## config.mk

```make
export PLATFORM = asap7
export DESIGN_NAME = cpu_control_unit
export DESIGN_NICKNAME = d
export VERILOG_FILES = /design/src/rtl/cpu_pkg.sv /design/src/rtl/cpu_decode.sv /design/src/rtl/cpu_control_unit.sv
export SDC_FILE = /design/constraint.sdc
export NUM_CORES = 1
export LEC_CHECK = 0
export ABC_AREA = 1
export BUFFER_PORTS_ARGS = -buffer_cell BUFx4_ASAP7_75t_R
export CELL_PAD_IN_SITES_DETAIL_PLACEMENT = 1
export CELL_PAD_IN_SITES_GLOBAL_PLACEMENT = 1
export CORE_ASPECT_RATIO = 2
export CORE_MARGIN = 1
export CORE_UTILIZATION = 38
export CORNER = BC
export DETAILED_ROUTE_END_ITERATION = 10
export PLACE_DENSITY = 0.92
export SETUP_SLACK_MARGIN = 30.0
export SLEW_MARGIN = 20
export SYNTH_ARGS = -nofsm -noshare
export SYNTH_HDL_FRONTEND = slang
export SYNTH_SLANG_ARGS = --single-unit
```

## constraint.sdc

```tcl
# times in ps, capacitances in fF
create_clock -name clk -period 275 [get_ports clk]
set_input_delay 55 -clock clk [delete_from_list [all_inputs] [get_ports clk]]
set_output_delay 55 -clock clk [all_outputs]
set_load 1 [all_outputs]
```

## src/rtl/cpu_pkg.sv

```systemverilog
// rtl/cpu_pkg.sv - shared opcode, instruction, state and write-select types for the control unit
package cpu_pkg;

  typedef enum logic [4:0] {
    OP_RSV0  = 5'd0,
    OP_ADD   = 5'd1,
    OP_ADDS  = 5'd2,
    OP_SUB   = 5'd3,
    OP_SUBS  = 5'd4,
    OP_AND   = 5'd5,
    OP_OR    = 5'd6,
    OP_XOR   = 5'd7,
    OP_NOT   = 5'd8,
    OP_SHL   = 5'd9,
    OP_SHR   = 5'd10,
    OP_ASR   = 5'd11,
    OP_ROL   = 5'd12,
    OP_ROR   = 5'd13,
    OP_MUL   = 5'd14,
    OP_INC   = 5'd15,
    OP_DEC   = 5'd16,
    OP_NEG   = 5'd17,
    OP_CMP   = 5'd18,
    OP_NOP   = 5'd19,
    OP_LOADI = 5'd20,
    OP_STORE = 5'd21,
    OP_MOV   = 5'd22,
    OP_J     = 5'd23,
    OP_BEQ   = 5'd24,
    OP_HLT   = 5'd25
  } opcode_e;

  typedef struct packed {
    logic [4:0] opcode;
    logic [8:0] dest;
    logic [8:0] src1;
    logic [8:0] src2;
  } instr_t;

  typedef enum logic [2:0] {
    S_FETCH,
    S_DECODE,
    S_EXEC,
    S_MEM,
    S_WB,
    S_HALT
  } state_e;

  typedef enum logic [1:0] {
    WSEL_ALU  = 2'd0,
    WSEL_DMEM = 2'd1,
    WSEL_RF   = 2'd2
  } wsel_e;

  // Opcode 0 and everything above HLT is unassigned.
  function automatic logic is_reserved(input logic [4:0] op);
    return (op == OP_RSV0) || (op > OP_HLT);
  endfunction

endpackage

```

## src/rtl/cpu_decode.sv

```systemverilog
// rtl/cpu_decode.sv - combinational opcode classifier
module cpu_decode (
  input  logic [4:0] opcode,
  output logic       is_alu,
  output logic       is_mem,
  output logic       is_jump,
  output logic       writes_rf,
  output logic       is_illegal
);
  import cpu_pkg::*;

  // Classify the opcode into the execution class the sequencer dispatches on.
  always_comb begin
    is_alu     = 1'b0;
    is_mem     = 1'b0;
    is_jump    = 1'b0;
    writes_rf  = 1'b0;
    is_illegal = is_reserved(opcode);
    if (opcode >= OP_ADD && opcode <= OP_CMP) begin
      is_alu    = 1'b1;
      writes_rf = (opcode != OP_CMP);
    end
    if (opcode == OP_LOADI || opcode == OP_STORE) begin
      is_mem = 1'b1;
    end
    if (opcode == OP_LOADI || opcode == OP_MOV) begin
      writes_rf = 1'b1;
    end
    if (opcode == OP_J || opcode == OP_BEQ) begin
      is_jump = 1'b1;
    end
  end

endmodule

```

## src/rtl/cpu_control_unit.sv

```systemverilog
// rtl/cpu_control_unit.sv - multi-cycle fetch/decode/execute sequencer driving ALU, register file and data RAM
module cpu_control_unit #(
  parameter int              PC_W     = 9,
  parameter int              DATA_W   = 32,
  parameter int              ALU_LAT  = 1,
  parameter logic [PC_W-1:0] RESET_PC = '0
) (
  input  logic              clk,
  input  logic              rst,
  input  logic              run,
  output logic              imem_req,
  output logic [PC_W-1:0]   imem_addr,
  input  logic              imem_ack,
  input  logic [31:0]       imem_rdata,
  output logic [8:0]        rf_raddr1,
  output logic [8:0]        rf_raddr2,
  input  logic [DATA_W-1:0] rf_rdata1,
  input  logic [DATA_W-1:0] rf_rdata2,
  output logic              alu_en,
  output logic [4:0]        alu_op,
  input  logic [3:0]        alu_flags,
  output logic              dmem_req,
  output logic              dmem_we,
  output logic [8:0]        dmem_addr,
  input  logic              dmem_ack,
  output logic              rf_we,
  output logic [8:0]        rf_waddr,
  output logic [1:0]        rf_wsel,
  output logic [3:0]        flags,
  output logic [PC_W-1:0]   pc,
  output logic              halted,
  output logic              illegal
);
  import cpu_pkg::*;

  localparam int CNT_W = $clog2(ALU_LAT + 1);

  state_e             state;
  instr_t             ir;
  wsel_e              wsel_q;
  logic [CNT_W-1:0]   alu_cnt;
  logic [PC_W-1:0]    pc_inc;
  logic [PC_W-1:0]    target;
  logic               is_alu;
  logic               is_mem;
  logic               is_jump;
  logic               writes_rf;
  logic               is_illegal;

  cpu_decode u_decode (
    .opcode     (ir.opcode),
    .is_alu     (is_alu),
    .is_mem     (is_mem),
    .is_jump    (is_jump),
    .writes_rf  (writes_rf),
    .is_illegal (is_illegal)
  );

  // Operand addresses and opcode come straight from the held instruction.
  assign imem_addr = pc;
  assign rf_raddr1 = ir.src1;
  assign rf_raddr2 = ir.src2;
  assign alu_op    = ir.opcode;
  assign rf_waddr  = ir.dest;
  assign dmem_we   = (ir.opcode == OP_STORE);
  assign dmem_addr = dmem_we ? ir.dest : ir.src2;
  assign rf_wsel   = wsel_q;
  assign pc_inc    = pc + PC_W'(1);
  assign target    = ir.dest[PC_W-1:0];

  // Sequencer: state, PC, IR, ALU wait counter and all registered strobes.
  always_ff @(posedge clk) begin
    if (rst) begin
      state    <= S_FETCH;
      pc       <= RESET_PC;
      ir       <= '0;
      wsel_q   <= WSEL_ALU;
      alu_cnt  <= '0;
      imem_req <= 1'b0;
      dmem_req <= 1'b0;
      alu_en   <= 1'b0;
      rf_we    <= 1'b0;
      flags    <= 4'd0;
      halted   <= 1'b0;
      illegal  <= 1'b0;
    end else begin
      alu_en <= 1'b0;
      rf_we  <= 1'b0;
      case (state)
        S_FETCH: begin
          // run only gates the start of a fetch; a raised request waits for its ack.
          if (!imem_req) begin
            if (run) imem_req <= 1'b1;
          end else if (imem_ack) begin
            imem_req <= 1'b0;
            ir       <= imem_rdata;
            state    <= S_DECODE;
          end
        end
        S_DECODE: begin
          if (is_illegal) begin
            illegal <= 1'b1;
            pc      <= pc_inc;
            state   <= S_FETCH;
          end else if (is_alu) begin
            alu_en  <= 1'b1;
            alu_cnt <= '0;
            state   <= S_EXEC;
          end else if (is_mem) begin
            dmem_req <= 1'b1;
            state    <= S_MEM;
          end else if (is_jump) begin
            if (ir.opcode == OP_J || rf_rdata1 == rf_rdata2) pc <= target;
            else pc <= pc_inc;
            state <= S_FETCH;
          end else if (writes_rf) begin
            rf_we  <= 1'b1;
            wsel_q <= WSEL_RF;
            state  <= S_WB;
          end else if (ir.opcode == OP_HLT) begin
            halted <= 1'b1;
            state  <= S_HALT;
          end else begin
            pc    <= pc_inc;
            state <= S_FETCH;
          end
        end
        S_EXEC: begin
          // Flags are sampled exactly ALU_LAT cycles after the alu_en pulse.
          if (alu_cnt == CNT_W'(ALU_LAT)) begin
            flags <= alu_flags;
            if (writes_rf) begin
              rf_we  <= 1'b1;
              wsel_q <= WSEL_ALU;
              state  <= S_WB;
            end else begin
              pc    <= pc_inc;
              state <= S_FETCH;
            end
          end else begin
            alu_cnt <= alu_cnt + CNT_W'(1);
          end
        end
        S_MEM: begin
          if (dmem_ack) begin
            dmem_req <= 1'b0;
            if (ir.opcode == OP_LOADI) begin
              rf_we  <= 1'b1;
              wsel_q <= WSEL_DMEM;
              state  <= S_WB;
            end else begin
              pc    <= pc_inc;
              state <= S_FETCH;
            end
          end
        end
        S_WB: begin
          pc    <= pc_inc;
          state <= S_FETCH;
        end
        S_HALT: begin
          halted <= 1'b1;
        end
        default: state <= S_FETCH;
      endcase
    end
  end

endmodule
```

==> results_dict.tcl, run 1 <==
set metrics [dict create \
    status "finished clean" \
    die_w_um 10.7 \
    nets 757 \
    path_clk_slew_ps 16 \
    first_pass_iters 3 \
    cellLeakagePower_nw 56.4 \
    drcViolationCount 0 \
    n_fill_cell 1077 \
    hpwlAfterDp_mm 1.33 \
    p_total_w 0.00150 \
    start_util_pct 39.0 \
    numCtsBuffers 9 \
    power_frac_seq_pct 31.4 \
    via_per_inst 5.83 \
    synthSimpleGateAreaFrac_pct 26.6 \
    cp.arrival_ps 192 \
    place.gp.congestion 0.571 \
    multi_input_area_um2 34.8 \
    slew_viol_final 0 \
    ys_seq_area_share_pct 29.2 \
    ys_ff_latch 57 \
    yosys_warnings 1 \
    clk_path_buf_depth 2 \
    totalWireLength_mm 1.54 \
    layout-drive-gt1-share_pct 53.0 \
    endpoint_kind "output pin" \
    power.share.switching_pct 36.4 \
    final.period_utilization_pct 89.6 \
    synthAdderAreaFrac_pct 0 \
    fmax_mhz 4060 \
    dieArea_um2 206 \
    skew_ps 2.87 \
    cp_max_fo 5 \
    drt_iter0_markers 71 \
    yosys_most_used_dff "DFFHQNx1" \
    avgSynthCellArea_um2 0.120 \
    synth_comb_area_leader "simple AND/OR/NAND/NOR gates" \
    cts_tree "done" \
    clock-root-buffer "BUFx4" \
    clockPowerShare_pct 16.5 \
    finalSetupTns_ps 0 \
    worst_setup_path_start_kind "register" \
    slew_headroom_pct 78.8 \
    pin_count 177 \
    fin_ws_ps 28.5 \
    timing.final.crit_period_ps 247 \
    combPwrFrac_pct 52.1 \
    grt_overflow_total 0 \
    synth_area_um2 57.0 \
    wl_per_cell_um 1.97 \
    grt_max_degree 33 \
    io_buffer_count 176 \
    power_switching_w 0.000544 \
    syn_to_final_growth_pct 41.4 \
    grt_first_pass_wirelength_mm 2.38 \
    postRouteAntennaNets 0 \
    cts_sinks 57 \
    finalSetupViolCount 0 \
    synth_xor_area_share_pct 12.7 \
    num_antenna_cells 0 \
    worst_ep_required_time_ps 220 \
    die_y_um 19.3 \
    min_path_type "in -> reg" \
    tightest_slew_ps 67.7 \
    path_class "reg -> out" \
    synth_cell_types 30 \
    num_vias 4567 \
    grt_usage_pct 9.32 \
    grt_pass1_vias 4958 \
    synth_cells 474 \
    synth_compound_area_share_pct 20.7 \
    intPower_w 0.000953 \
    synth_nets 579 \
    hold_viol_final 0 \
    dp_slack_ps 28.6 \
    ff_latch_area_um2 16.7 \
    htree_levels 3 \
    rows 63 \
    max_cap_viol_count 0 \
    clkLatencyLatePin_ps 46 \
    power_density_nw_per_um2 18600 \
    core_area_um2 146 \
    ir_drop_mv 4.74 \
    grt_setup_unrepaired "true" \
    async_flop_share_pct 0 \
]
final cells by class:
class,instances,area share (%)
clock inverter,4,0.398
inverter,77,4.36
tap,126,4.56
clock buffer,12,1.61
timing repair buffer,197,25.2
sequential,57,20.7
multi-input combinational,310,43.1
synthesized netlist by cell type, types with 2 or more instances:
library cell,count,share of area [%]
AND2x2,10,1.5
AND3x1,19,2.9
AO21x1,17,2.6
AOI21x1,20,4.1
AOI22x1,2,0.51
BUFx2,24,3.1
BUFx6f,4,1.0
DFFHQNx1,57,29
INVx1,69,5.3
INVx2,6,0.61
INVx3,2,0.26
NAND2x1,67,10
NAND2x2,3,0.77
NAND3x1,7,2.0
NOR2x1,43,6.6
NOR2x2,2,0.51
NOR3x1,4,1.1
OA211x2,35,7.2
OA21x2,16,2.9
OAI21x1,14,2.9
XNOR2x2,30,8.4
XOR2x2,15,4.2
critical path, stage by stage, from the launching register on:
cell      delay (ps)
DFFHQNx2          46
INVx3              8
NOR2x2             9
AND3x4            23
BUFx6f            16
NOR2x1             7
AO21x1            19
BUFx4f            14
logic make-up (layout without fill, tap and decap cells):
logic type | Yosys count | after routing
AND/OR/NAND/NOR | 159 | 159
XOR/XNOR | 45 | 45
AO/OA/AOI/OAI | 106 | 106
buffers and inverters | 107 | 290
flip-flops | 57 | 57
cells in the final DEF (no fill, tap or decap), drive strengths merged, types with 11 or more instances in the layout:
master / instances
AND2: 11
AND3: 19
AO21: 17
AOI21: 20
BUF: 209
DFFHQN: 57
INV: 81
NAND2: 70
NOR2: 45
OA21: 16
OA211: 35
OAI21: 14
XNOR2: 30
XOR2: 15
flip-flops by register name (all words and copies together), names as in the netlist, 2 cells and up:
register / count
imem_addr: 9
rf_waddr: 9
rf_raddr2: 9
rf_raddr1: 9
alu_op: 5
rf_wsel: 2
state: 3
flags: 4
timing repair:
item	in CTS	in global routing
gates resized for setup	28	1
pin swaps	0	1
setup endpoints to repair	15	11
hold buffers	0	0
setup buffers	8	2
gates cloned	2	0
metal layers:
metal  vias to the layer above  track usage, %  routed length [µm]
M1                        1852               -                   -
M2                        2353            13.6                 413
M3                         245            21.9                 850
M4                         117            3.71                 126
M5                           0            5.89                 153
M6                           0               0                   0
M7                           -               0                   0
metrics by stage:
| stage | utilization [%] | instances | hold slack, ps | cell area [µm²] |
|---|---|---|---|---|
| global route | 55.2 | 783 | 23.9 | 80.6 |
| finish | 55.2 | 783 | 25.9 | 80.6 |
| global placement | 52.7 | 755 | 36.5 | 76.9 |
| floorplan | - | 474 | 35.1 | 57.0 |
| detailed placement | 52.7 | 755 | 36.8 | 76.9 |
| CTS | 55.0 | 781 | 24.6 | 80.4 |
worst paths after layout:
path              slack (ps)            to       start  cells after the start
hold reg to reg           37    rf_wsel[0]  rf_wsel[0]                      1
setup reg to reg          38  imem_addr[2]   alu_op[2]                     12
setup / recovery          28  dmem_addr[8]   alu_op[3]                      7
hold / removal            26      dmem_req    dmem_ack                      2
power groups by stage:
stage	logic, W	clock network, W	registers (W)
6_report	0.000780	0.000247	0.000469
4_1_cts	0.000776	0.000249	0.000469
3_5_place_dp	0.000733	0	0.000485
5_1_grt	0.000810	0.000258	0.000473
2_1_floorplan	0.000552	0	0.000471
3_3_place_gp	0.000718	0	0.000483
Note: power is estimated with default switching activity, not from simulation.
==> inputs of run 2 (changes only) <==
- ABC_AREA: 1 -> 0
- CORE_UTILIZATION: 38 -> 37
==> run 2 against run 1 <==
Against the previous run: area after synthesis fell by 6.9%; worst setup slack worse by 7.4 ps; count of clock-buffer cells in the layout increased by 3; combinational power shrank 22%; critical path type unchanged.
==> results_dict.tcl, run 2 <==
set metrics [dict create \
    cp_max_fo 5 \
    cts_sinks 57 \
    ff2ff_path_depth 10 \
    n_fill_cell 1063 \
    synth_cell_types 37 \
    core_area_um2 141 \
    synth_largest_area_cell "DFFHQNx1" \
    via_per_inst 6.37 \
    synth_nets 554 \
    grt_first_pass_wirelength_mm 2.60 \
    final.period_utilization_pct 92.4 \
    cellLeakagePower_nw 56.2 \
    reg2reg_slack_ps 25 \
    min_path_type "in -> reg" \
    worst_ep_required_time_ps 220 \
    path_class "reg -> out" \
    grt_pass1_vias 5194 \
    grt_max_degree 36 \
    cts_tree "done" \
    syn_to_final_growth_pct 47.3 \
    dieArea_um2 198 \
    grt_usage_pct 10.5 \
    grt_overflow_total 0 \
    layout_commonest_cell "BUFx4" \
    die_y_um 18.9 \
    avgSynthCellArea_um2 0.118 \
    synth_top_area_share_pct 31.3 \
    skew_ps 2.86 \
    totalWireLength_mm 1.69 \
    die_w_um 10.5 \
    async_flop_share_pct 0 \
    max_cap_viol_count 0 \
    finalSetupTns_ps 0 \
    ir_drop_mv 6.24 \
    drcViolationCount 0 \
    yosysMostFrequentCell "INVx1" \
    num_vias 4849 \
    ys_seq_area_share_pct 31.3 \
    clk_path_buf_depth 2 \
    endpoint_kind "output pin" \
    ys_top_cells_by_count "INVx1 (74), DFFHQNx1 (57), OA211x2 (45), NAND2x1 (40), BUFx2 (31)" \
    rows 62 \
    p_total_w 0.00140 \
    clkLatencyLatePin_ps 47 \
    worst_hold_startpoint "imem_rdata[7]" \
    worst_setup_path_start_kind "register" \
    hold_viol_final 0 \
    tightest_slew_ps 85.0 \
    final_core_util_pct 55.4 \
    drt_iter0_markers 97 \
    wl_per_cell_um 2.22 \
    synth.area.top_cells "DFFHQNx1 (31%), OA211x2 (9.9%), XOR2x2 (7.6%)" \
    numCtsBuffers 9 \
    first_pass_iters 4 \
    r2r-start "alu_op[2]" \
    clock-root-buffer "BUFx4" \
    io_buffer_count 176 \
    yosys_warnings 1 \
    num_antenna_cells 0 \
    final_cell_mix "BUFx4 (175), INVx1 (73), DFFHQNx1 (52), OA211x2 (45), NAND2x1 (40)" \
    ys_ff_latch 57 \
    r2r_end "imem_addr[7]" \
    path_clk_slew_ps 16 \
    start_util_pct 37.6 \
    pin_count 177 \
    slew_headroom_pct 73.4 \
    cp.arrival_ps 199 \
    finalSetupViolCount 0 \
    synth_cells 449 \
    worstSetupStartpoint "alu_op[4]" \
    place.gp.congestion 0.580 \
    grt_setup_unrepaired "true" \
    nets 737 \
    status "finished clean" \
    hold_depth 2 \
    fmax_mhz 3940 \
    timing.final.crit_period_ps 254 \
    hpwlAfterDp_mm 1.33 \
    power_density_nw_per_um2 17900 \
    synth_area_um2 53.1 \
    yosys_most_used_dff "DFFHQNx1" \
    postRouteAntennaNets 0 \
    slew_viol_final 0 \
    layout-drive-gt1-share_pct 56.2 \
    htree_levels 3 \
    whs_endpoint "rf_raddr2[7]" \
]
==> run 2: cell count changes after synthesis, sizes merged, moves of 11 or more <==
cell / previous run / this run
XNOR2: 30 / 1
NAND2: 70 / 42
NOR2: 45 / 19
OR3: 0 / 23
AOI21: 20 / 2
OA21: 16 / 29
OR4: 0 / 13
AO21: 17 / 6
==> run 2: worst max path at each step <==
stage                   end  cells after the start
2_1_floorplan  imem_addr[1]                      8
3_3_place_gp   imem_addr[1]                      8
3_5_place_dp   imem_addr[1]                      8
4_1_cts        dmem_addr[7]                      5
5_1_grt        dmem_addr[7]                      6
6_report       dmem_addr[7]                      6
==> run 2: report_power, final <==
part           internal, W  switching (W)
Combinational     0.000349       0.000263
Sequential        0.000399      0.0000543
Clock             0.000204       0.000128
Total             0.000951       0.000445
==> run 2: per-stage QoR <==
| step | instances | area (µm²) | hold slack [ps] | worst slack, ps |
|---|---|---|---|---|
| 3_3_place_gp | 724 | 72.9 | 45.8 | 5.03 |
| 2_1_floorplan | 449 | 53.1 | 44.6 | 31.0 |
| 5_1_grt | 761 | 78.2 | 29.3 | 15.3 |
| 4_1_cts | 758 | 77.9 | 31.3 | 19.0 |
| 6_report | 761 | 78.2 | 32.4 | 21.0 |
| 3_5_place_dp | 724 | 72.9 | 46.7 | 4.10 |
==> run 2: final cells by class <==
class	instances	area [µm²]	area share (%)
Multi-Input combinational cell	281	30.8	39.4
Timing Repair Buffer	205	21.3	27.2
Sequential cell	57	16.7	21.4
Tap cell	124	3.62	4.63
Inverter	78	3.54	4.53
Clock buffer	15	2.17	2.78
Clock inverter	1	0.102	0.131
==> run 2: layer usage <==
| metal | vias up | GRT usage (%) | wire length [µm] |
|---|---|---|---|
| M1 | 1900 | - | - |
| M2 | 2463 | 16.1 | 478 |
| M3 | 334 | 23.5 | 904 |
| M4 | 152 | 3.57 | 119 |
| M5 | 0 | 7.86 | 190 |
| M6 | 0 | 0 | 0 |
| M7 | - | 0 | 0 |
==> run 2: what timing repair did <==
item | CTS | global route
cloned | 4 | 0
setup buffers | 14 | 3
gates resized for setup | 40 | 1
setup endpoints to repair | 18 | 18
hold buffers | 0 | 0
pin swaps | 21 | 3
==> run 2: critical path: stages, from the launching register on <==
cell and delay, ps:
DFFHQNx2 45, BUFx6f 18, INVx5 6, AND4x2 30
AND2x4 18, OA21x2 18, BUFx6f 12
==> run 2: logic make-up after synthesis <==
group	count (synthesis)	synth area share [%]
AO/OA/AOI/OAI	101	22.1
AND/OR/NAND/NOR	151	26.8
XOR/XNOR	26	7.86
buffers and inverters	114	11.8
flip-flops	57	31.3
